[src/rtl/image_scan_ctrl.sv]
// image_scan_ctrl
// Frame-scan sequencer. A start pulse latches the enhancement mode and walks
// the stored image in raster order. It issues one read per pixel to a
// synchronous (1-cycle) pixel memory and presents each pixel to the
// processing stage over a valid/ready handshake. Line and frame markers
// travel with each pixel. A one-cycle done pulse marks the end of the frame.
//
// Ports:
//   clk        clock, rising edge
//   reset      asynchronous reset, active low
//   start      frame start request, only sampled while idle
//   abort      cancel the current frame (no done pulse)
//   op_mode    requested operation: 0 orig, 1 invert, 2 brightness, 3 threshold
//   pix_ready  processing stage can accept a pixel
//   busy       frame in progress (RUN or DRAIN)
//   done       one-cycle pulse after the last pixel is accepted
//   op_sel     op_mode captured at start
//   mem_rd_en  pixel-memory read strobe
//   mem_addr   pixel-memory address = phys_row*WIDTH + col
//   pix_valid  memory data and sideband are valid
//   out_row    logical row of the presented pixel
//   out_col    column of the presented pixel
//   line_end   presented pixel is the last one of its line
//   frame_end  presented pixel is the last one of the frame
module image_scan_ctrl #(
  parameter int WIDTH  = 256,
  parameter int HEIGHT = 256,
  parameter int ADDR_W = 16,
  parameter int FLIP_V = 1
) (
  input  logic              clk,
  input  logic              reset,
  input  logic              start,
  input  logic              abort,
  input  logic [1:0]        op_mode,
  input  logic              pix_ready,
  output logic              busy,
  output logic              done,
  output logic [1:0]        op_sel,
  output logic              mem_rd_en,
  output logic [ADDR_W-1:0] mem_addr,
  output logic              pix_valid,
  output logic [9:0]        out_row,
  output logic [10:0]       out_col,
  output logic              line_end,
  output logic              frame_end
);

  typedef enum logic [1:0] {
    IDLE,
    RUN,
    DRAIN
  } state_t;

  state_t      state;
  state_t      next_state;
  logic [9:0]  row;
  logic [10:0] col;
  logic [9:0]  phys_row;
  logic        col_last;
  logic        last_pos;
  logic        advance;
  logic        rd_issue;
  logic        start_frame;
  logic        final_xfer;

  assign col_last = (col == 11'(WIDTH - 1));
  assign last_pos = col_last && (row == 10'(HEIGHT - 1));

  // The pipeline slot (memory output register + sideband) can take a new
  // read when it is empty or its current pixel is leaving this cycle.
  assign advance = !pix_valid || pix_ready;

  // Bottom-up storage mirrors the physical line index.
  assign phys_row = (FLIP_V != 0) ? (10'(HEIGHT - 1) - row) : row;

  // Address is only meaningful while scanning; it reads as zero otherwise.
  assign mem_addr = (state == RUN)
                    ? ADDR_W'(32'(phys_row) * 32'(WIDTH) + 32'(col))
                    : '0;

  assign mem_rd_en = rd_issue;
  assign busy      = (state != IDLE);

  always_ff @(posedge clk or negedge reset) begin
    if (!reset) begin
      state <= IDLE;
    end else begin
      state <= next_state;
    end
  end

  // Abort is checked first in every active state so it overrides reads,
  // transfers and completion in the same cycle.
  always_comb begin
    next_state  = state;
    rd_issue    = 1'b0;
    start_frame = 1'b0;
    final_xfer  = 1'b0;
    unique case (state)
      IDLE: begin
        if (start && !abort) begin
          next_state  = RUN;
          start_frame = 1'b1;
        end
      end
      RUN: begin
        if (abort) begin
          next_state = IDLE;
        end else if (advance) begin
          rd_issue = 1'b1;
          if (last_pos) begin
            next_state = DRAIN;
          end
        end
      end
      DRAIN: begin
        if (abort) begin
          next_state = IDLE;
        end else if (pix_valid && pix_ready) begin
          final_xfer = 1'b1;
          next_state = IDLE;
        end
      end
      default: begin
        next_state = IDLE;
      end
    endcase
  end

  // Scan counters and the sideband register that travels with the memory
  // read data. After the last read the counters park at zero instead of
  // running past the frame.
  always_ff @(posedge clk or negedge reset) begin
    if (!reset) begin
      row       <= '0;
      col       <= '0;
      op_sel    <= '0;
      done      <= 1'b0;
      pix_valid <= 1'b0;
      out_row   <= '0;
      out_col   <= '0;
      line_end  <= 1'b0;
      frame_end <= 1'b0;
    end else begin
      done <= final_xfer;
      if (start_frame) begin
        op_sel <= op_mode;
        row    <= '0;
        col    <= '0;
      end
      if (abort && (state != IDLE)) begin
        pix_valid <= 1'b0;
        row       <= '0;
        col       <= '0;
      end else if (rd_issue) begin
        pix_valid <= 1'b1;
        out_row   <= row;
        out_col   <= col;
        line_end  <= col_last;
        frame_end <= last_pos;
        if (last_pos) begin
          row <= '0;
          col <= '0;
        end else if (col_last) begin
          col <= '0;
          row <= row + 10'd1;
        end else begin
          col <= col + 11'd1;
        end
      end else if (pix_valid && pix_ready) begin
        pix_valid <= 1'b0;
      end
    end
  end

endmodule

[config.mk]
export PLATFORM = ihp-sg13g2
export DESIGN_NAME = image_scan_ctrl
export DESIGN_NICKNAME = d
export VERILOG_FILES = /design/src/rtl/image_scan_ctrl.sv
export SDC_FILE = /design/constraint.sdc
export NUM_CORES = 1
export LEC_CHECK = 0
export BUFFER_PORTS_ARGS = -buffer_cell sg13g2_buf_2
export CAP_MARGIN = 25
export CELL_PAD_IN_SITES_DETAIL_PLACEMENT = 0
export CELL_PAD_IN_SITES_GLOBAL_PLACEMENT = 1
export CORE_ASPECT_RATIO = 0.5
export CORE_UTILIZATION = 48
export CTS_CLUSTER_DIAMETER = 30
export DETAILED_ROUTE_END_ITERATION = 8
export PLACE_DENSITY = 0.88
export SLEW_MARGIN = 20
export SYNTH_ARGS = -nofsm -noshare
export SYNTH_HDL_FRONTEND = slang
export SYNTH_SLANG_ARGS = --single-unit
export TNS_END_PERCENT = 10
[constraint.sdc]
create_clock -name clk -period 2.92 [get_ports clk]
set_clock_uncertainty 0.15 [all_clocks]
set_input_delay 0.876 -clock clk [delete_from_list [all_inputs] [get_ports clk]]
set_output_delay 0.876 -clock clk [all_outputs]
set_load 0.01 [all_outputs]
# == Word-level counts from Yosys, hierarchy flattened ==
# Index checks and enable logic that the tools add are counted.
# totals
reg_bits,50
in_bits,7
elab_cells,65
# classes
n_addsub,4
n_eq_ne,8
mux,29
n_bitwise,1
reduce_logical,13
# op_table
op,n
$mux W11,5
$mux W10,5
$add A16 B11 Y16,1
$mux W16,1
$mux W2,6
$add A11 B1 Y11 const B,1
$eq A11 B8 Y1 const B,1
$mux W1,11
$add A10 B1 Y10 const B,1
$eq A10 B8 Y1 const B,1
$ne A3 B3 Y1 const B,3
$sub A8 B8 Y8 const A,1
$pmux W2 S3,1
$reduce_bool A3 Y1,2
$logic_and A1 B1 Y1,4
$reduce_and A4 Y1,1
$eq A2 B1 Y1 const B,1
$eq A2 B2 Y1 const B,1
$logic_not A1 Y1,2
$logic_not A2 Y1,1
$ne A2 B2 Y1 const B,1
$reduce_and A2 Y1,1
$reduce_bool A2 Y1,1
$logic_or A1 B1 Y1,1
$not A1 Y1,1

# == Logic depth before layout (Yosys ltp) ==
# Gate-level depths: netlist of run 1.
# depth
word_depth,9
mapped_depth,7

# == Least setup slack after synthesis of run 1 ==
# No wires, ideal clock.
# synth_path
kind,input-to-output
startpoint,input pix_ready
endpoint,output mem_rd_en
arrival_time_ns,1.344
required_time_ns,1.894
slack_ns,0.550
cell_stages,5
cell_sequence,nor2b_1 > or3_1 > buf_2 > inv_1 > buf_2
# synth_via
elab_chain_len,4
# synth_lines
item,line,rtl
"start, declared",36,"input logic pix_ready,"
$logic_or A1 B1 Y1,72,assign advance = !pix_valid || pix_ready;
$mux W1,110,end else if (advance) begin
$mux W1,108,if (abort) begin
$mux W1,100,unique case (state)
"end, declared",40,"output logic mem_rd_en,"
# Every way passes these cells.

# == Worst setup path after layout of run 1 ==
# Same ends and word-level chain as after synthesis.

==> results of run 1 <==
## Yosys cell counts (7+ instances only)
| library cell | count | area, µm² |
|---|---|---|
| a21oi_1 | 15 | 136 |
| and2_1 | 7 | 63.5 |
| buf_2 | 8 | 72.6 |
| dfrbpq_1 | 50 | 2450 |
| inv_1 | 11 | 59.9 |
| mux2_1 | 19 | 345 |
| nand2_1 | 21 | 152 |
| nor2_1 | 25 | 181 |
| nor2b_1 | 9 | 81.6 |
| nor3_1 | 9 | 81.6 |
| nor4_1 | 8 | 87.1 |
| o21ai_1 | 23 | 209 |
## final cells by class
cell class | count | area, µm² | share of cell area, %
inverter | 11 | 59.9 | 1.15
multi-input combinational | 183 | 1920 | 36.8
clock inverter | 6 | 32.7 | 0.626
sequential | 50 | 2450 | 47.0
timing repair buffer | 73 | 624 | 12.0
clock buffer | 9 | 131 | 2.51
## power breakdown
group          total (W)  switching (W)  internal [W]
registers       0.000986      0.0000181      0.000968
logic           0.000108      0.0000592     0.0000489
clock network   0.000271       0.000151      0.000120
total            0.00136       0.000228       0.00114
## stage by stage
| stage | cells | hold WS, ns | power [W] | utilization, % |
|---|---|---|---|---|
| 3_3_place_gp | 317 | 0.123 | 0.00110 | 57.1 |
| 5_1_grt | 332 | 0.172 | 0.00141 | 58.9 |
| 4_1_cts | 332 | 0.146 | 0.00137 | 58.9 |
| 3_5_place_dp | 317 | 0.131 | 0.00111 | 57.1 |
| 6_report | 332 | 0.144 | 0.00136 | 58.9 |
| 2_1_floorplan | 258 | 0.120 | 0.00105 | - |
## state kept, by name (all words and copies together), names as in the netlist
| name | count |
|---|---|
| col | 11 |
| done | 1 |
| frame_end | 1 |
| line_end | 1 |
| op_sel | 2 |
| out_col | 11 |
| out_row | 10 |
| pix_valid | 1 |
| row | 10 |
| state | 2 |
## final timing paths
check / startpoint / to / depth (start not counted)
max: pix_ready / mem_rd_en / 5
min: out_row[0]$_DFFE_PN0P_ / out_row[0]$_DFFE_PN0P_ / 2
max reg2reg: state[0]$_DFFE_PN0P_ / row[8]$_DFF_PN0_ / 7
min reg2reg: out_row[0]$_DFFE_PN0P_ / out_row[0]$_DFFE_PN0P_ / 2
max in group asynchronous: reset / row[9]$_DFF_PN0_ / 4
min in group asynchronous: reset / col[8]$_DFFE_PN0P_ / 1
## cells in the final DEF (no fill, tap or decap), types with 5 or more instances in the layout
master    Yosys  final
buf_1         3     21
mux2_1       19     19
nand2_1      21     21
inv_1        11     17
and2_1        7      7
nand4_1       5      5
nor2b_1       9      9
nand3_1       5      5
o21ai_1      23     23
nor4_1        8      8
buf_4         1      9
xnor2_1       6      6
nor2_1       25     25
dfrbpq_1     50     50
a21oi_1      15     15
buf_2         8     52
nor3_1        9      9
## per-layer routing
layer / vias to the layer above / track usage [%]
Metal3: 14 / 9.80
Metal4: 0 / 0.0778
Metal1: 1069 / -
Metal2: 883 / 16.7
Metal5: - / 0
## logic make-up after synthesis
kind of cell | count (synthesis) | synth area share [%]
simple gates | 110 | 21.8
compound gates | 43 | 8.95
flops | 50 | 53.4
buf+inv | 25 | 4.71
mux | 20 | 7.96
xor+xnor | 10 | 3.17
## tightest hold or removal path, delay by kind of cell, from the launching register on
| family | cells | cell delay, ns |
|---|---|---|
| AOI/OAI and AO/OA | 1 | 0.04 |
| DFF | 1 | 0.19 |
| and+or+nand+nor | 1 | 0.04 |
==> results.cfg, run 1 <==
[status]
status = completed

[finish]
syn2layout_area_growth_pct = 13.8
final_layout_size_suffix_gt1_share_pct = 20.5
finalInstanceArea_mm2 = 0.00521
fin_nets = 335
antenna_cells = 0
fillCellCount = 501

[clock_tree]
cts.sinks = 50
htree_levels = 3
hold_buffers = 0
clockBufferDepth = 2
cts_buffers = 9
clkLatencyLatePin_ns = 0.24
postCtsSetupBuffers = 0
postCtsResizedCells = 0
tritoncts = built
root_buffer = buf_4
path_clk_slew_ns = 0.05

[timing]
tightest_slew_ns = 0.328
fin_ws_ns = 0.425
maxSlewViolCount = 0
setup_viol = 0
rsz0062_at_grt = no
fin_setup_tns_ns = 0
maxSlewHeadroom_pct = 86.9
period_share_pct = 85.5
period_needed_ns = 2.50
hold_viol = 0
fmax_mhz = 401
drv_fanout = 0

[synth]
synthCells = 258
syn_area_per_cell_um2 = 17.8
seq_area_frac_synth_pct = 53.4
yosysWarnings = 1
synth_cell_type_count = 31
ys.flop_type = dfrbpq_1
syn_nets = 265
synth-seq-cells = 50
syn_area_mm2 = 0.00458

[worst_setup_path]
cp.buffers_inverters = 3
cp_slowest_cell = inv_1
cp_common_cell = buf_2
critPathCaptureType = output port
ff2ff_setup_slack_ns = 1.22
cp.required_ns = 1.89
path_cells = buf_2 > nor2b_1 > or3_1 > inv_1 > buf_2
worstSetupStartpointType = primary input
crit_arrival_ns = 1.47
crit_fanout = 8
critPathKind = primary input to output port
cpLargestDelayFamily = buffers and inverters
max_stage_delay_ns = 0.17

[pwr]
p_per_area_mw_per_mm2 = 262
ir_worst_vdd_mv = 2.84
p_leak_nw = 246

[route]
highest_layer = Metal4
ant_nets = 0
dr.pass1.iters = 4
vias = 1966
metal2_length_mm = 4.54
metal4_length_um = 74
wl_per_cell_um = 24.5
vias_per_cell = 5.92
drtIter0Drc = 171
drc = 0
finalWirelength_mm = 8.13
wl_metal3_mm = 3.52

[placement]
dpl_cell_area_mm2 = 0.00505
post-place-ws_ns = 0.431
dpl.hpwl_mm = 6.35
io_buffers = 51
gp_congestion = 0.471

[job]
drv_cap = 0

[grt]
grt_pass1_vias = 2119
grt_first_pass_wirelength_mm = 13.2
grt_max_degree = 9
antenna_found_initial = 0
overflow = 0
grt_usage_pct = 6.41

[floorplan]
tap_cells = 0
row_count = 17
ios = 52
start_util_pct = 51.8
die_x_um = 173
dieArea_mm2 = 0.0180
core_mm2 = 0.00885
die_y_um = 104

[worst_hold_path]
hold_path.class = flop to flop
No activity file was read; power rests on OpenSTA's default activity.
==> inputs of run 2 (changes only) <==
--- a/config.mk
+++ b/config.mk
@@ -13,6 +13,7 @@
 export CORE_UTILIZATION = 48
 export CTS_CLUSTER_DIAMETER = 30
 export DETAILED_ROUTE_END_ITERATION = 8
+export MAX_ROUTING_LAYER = Metal4
 export PLACE_DENSITY = 0.88
 export SLEW_MARGIN = 20
 export SYNTH_ARGS = -nofsm -noshare
==> constraint.sdc (replaced) <==
create_clock -name clk -period 2.92 [get_ports clk]
set_clock_uncertainty 0.15 [all_clocks]
set_input_delay 0.876 -clock clk [delete_from_list [all_inputs] [get_ports clk]]
set_output_delay 0.876 -clock clk [all_outputs]
set_load 0.02 [all_outputs]
==> results.cfg, run 2 (synthesis gave the netlist of run 1 again) <==
[clock_tree]
htree_levels = 3
cts.sinks = 50
clkLatencyLatePin_ns = 0.23
path_clk_slew_ns = 0.05
postCtsSetupBuffers = 0
cts_buffers = 9
tritoncts = built
clockBufferDepth = 2
postCtsResizedCells = 0
hold_buffers = 0
root_buffer = buf_4

[timing]
fmax_mhz = 402
tightest_slew_ns = 0.319
setup_viol = 0
fin_setup_tns_ns = 0
maxSlewViolCount = 0
fin_ws_ns = 0.431
rsz0062_at_grt = no
maxSlewHeadroom_pct = 87.3
period_needed_ns = 2.49
drv_fanout = 0
period_share_pct = 85.2
hold_viol = 0

[status]
status = completed

[route]
vias_per_cell = 6.03
drc = 0
finalWirelength_mm = 8.14
ant_nets = 0
dr.pass1.iters = 4
drtIter0Drc = 165
vias = 2003
wl_per_cell_um = 24.5

[worst_setup_path]
critPathCaptureType = output port
crit_fanout = 8
ff2ff_setup_slack_ns = 1.24
cp_slowest_cell = or3_1
worstSetupStartpointType = primary input
critPathKind = primary input to output port
path_cells = buf_2 > nor2b_1 > or3_1 > inv_1 > buf_2
reg2regPathDepth = 7
crit_arrival_ns = 1.46
cp.required_ns = 1.89
cp_common_cell = buf_2
max_stage_delay_ns = 0.14

[placement]
dp_cells = 317
post-place-ws_ns = 0.416
gp_congestion = 0.582
io_buffers = 51
dpl.hpwl_mm = 6.36

[worst_hold_path]
hold_path.class = flop to flop
min_path_cells = 2

[finish]
fin_nets = 335
antenna_cells = 0
final_common_cell = buf_2
stdcell_count = 332
syn2layout_area_growth_pct = 13.8
largestRegisters = col: 11 flops, out_col: 11 flops
final_layout_size_suffix_gt1_share_pct = 20.5
final_cell_mix = buf_2, dfrbpq_1, nor2_1

[pwr]
p_leak_nw = 252
p_per_area_mw_per_mm2 = 264
ir_worst_vdd_mv = 1.89

[grt]
overflow = 0
grt_first_pass_wirelength_mm = 13.3
grt_usage_pct = 8.97
antenna_found_initial = 0
grt_max_degree = 9
grt_pass1_vias = 2074

[floorplan]
ios = 52
tap_cells = 0
die_y_um = 104
row_count = 17
core_mm2 = 0.00885
dieArea_mm2 = 0.0180
start_util_pct = 51.8
die_x_um = 173

[job]
drv_cap = 0
[run 2: critical path: cells and delay by family]
kind | cells | cell delay (ns)
buffers and inverters | 3 | 0.32
AND/OR/NAND/NOR | 2 | 0.27
[run 2: final timing paths]
kind,startpoint,to
setup / recovery,pix_ready,mem_rd_en
hold / removal,out_row[0]$_DFFE_PN0P_,out_row[0]$_DFFE_PN0P_
setup reg to reg,pix_valid$_DFFE_PN0P_,out_row[1]$_DFFE_PN0P_
hold reg to reg,out_row[0]$_DFFE_PN0P_,out_row[0]$_DFFE_PN0P_
max in group asynchronous,reset,op_sel[1]$_DFFE_PN0P_
min in group asynchronous,reset,col[8]$_DFFE_PN0P_
[run 2: metal layers]
layer / track usage [%] / part of all wire (%) / routed length [µm]
Metal5: - / 0 / 0
Metal4: 0 / 1.3 / 107
Metal3: 9.92 / 43 / 3530
Metal2: 16.7 / 55 / 4500
[run 2: area by class of cell]
type / instances / area [µm²]
Inverter: 11 / 59.9
Sequential cell: 50 / 2450
Fill cell: 479 / 3640
Clock inverter: 6 / 32.7
Multi-Input combinational cell: 183 / 1920
Clock buffer: 9 / 131
Timing Repair Buffer: 73 / 624
[run 2: per-stage QoR]
step / hold WS [ns] / util [%] / total power [W] / area [µm²]
2_1_floorplan: 0.120 / - / 0.00106 / 4580
3_3_place_gp: 0.122 / 57.1 / 0.00112 / 5050
3_5_place_dp: 0.132 / 57.1 / 0.00112 / 5050
4_1_cts: 0.146 / 58.9 / 0.00138 / 5210
5_1_grt: 0.160 / 58.9 / 0.00143 / 5210
6_report: 0.143 / 58.9 / 0.00138 / 5210
[run 2: power by group]
group / total [W] / internal [W] / switching (W)
Sequential: 0.000986 / 0.000967 / 0.0000185
Clock: 0.000271 / 0.000120 / 0.000151
Combinational: 0.000121 / 0.0000492 / 0.0000720
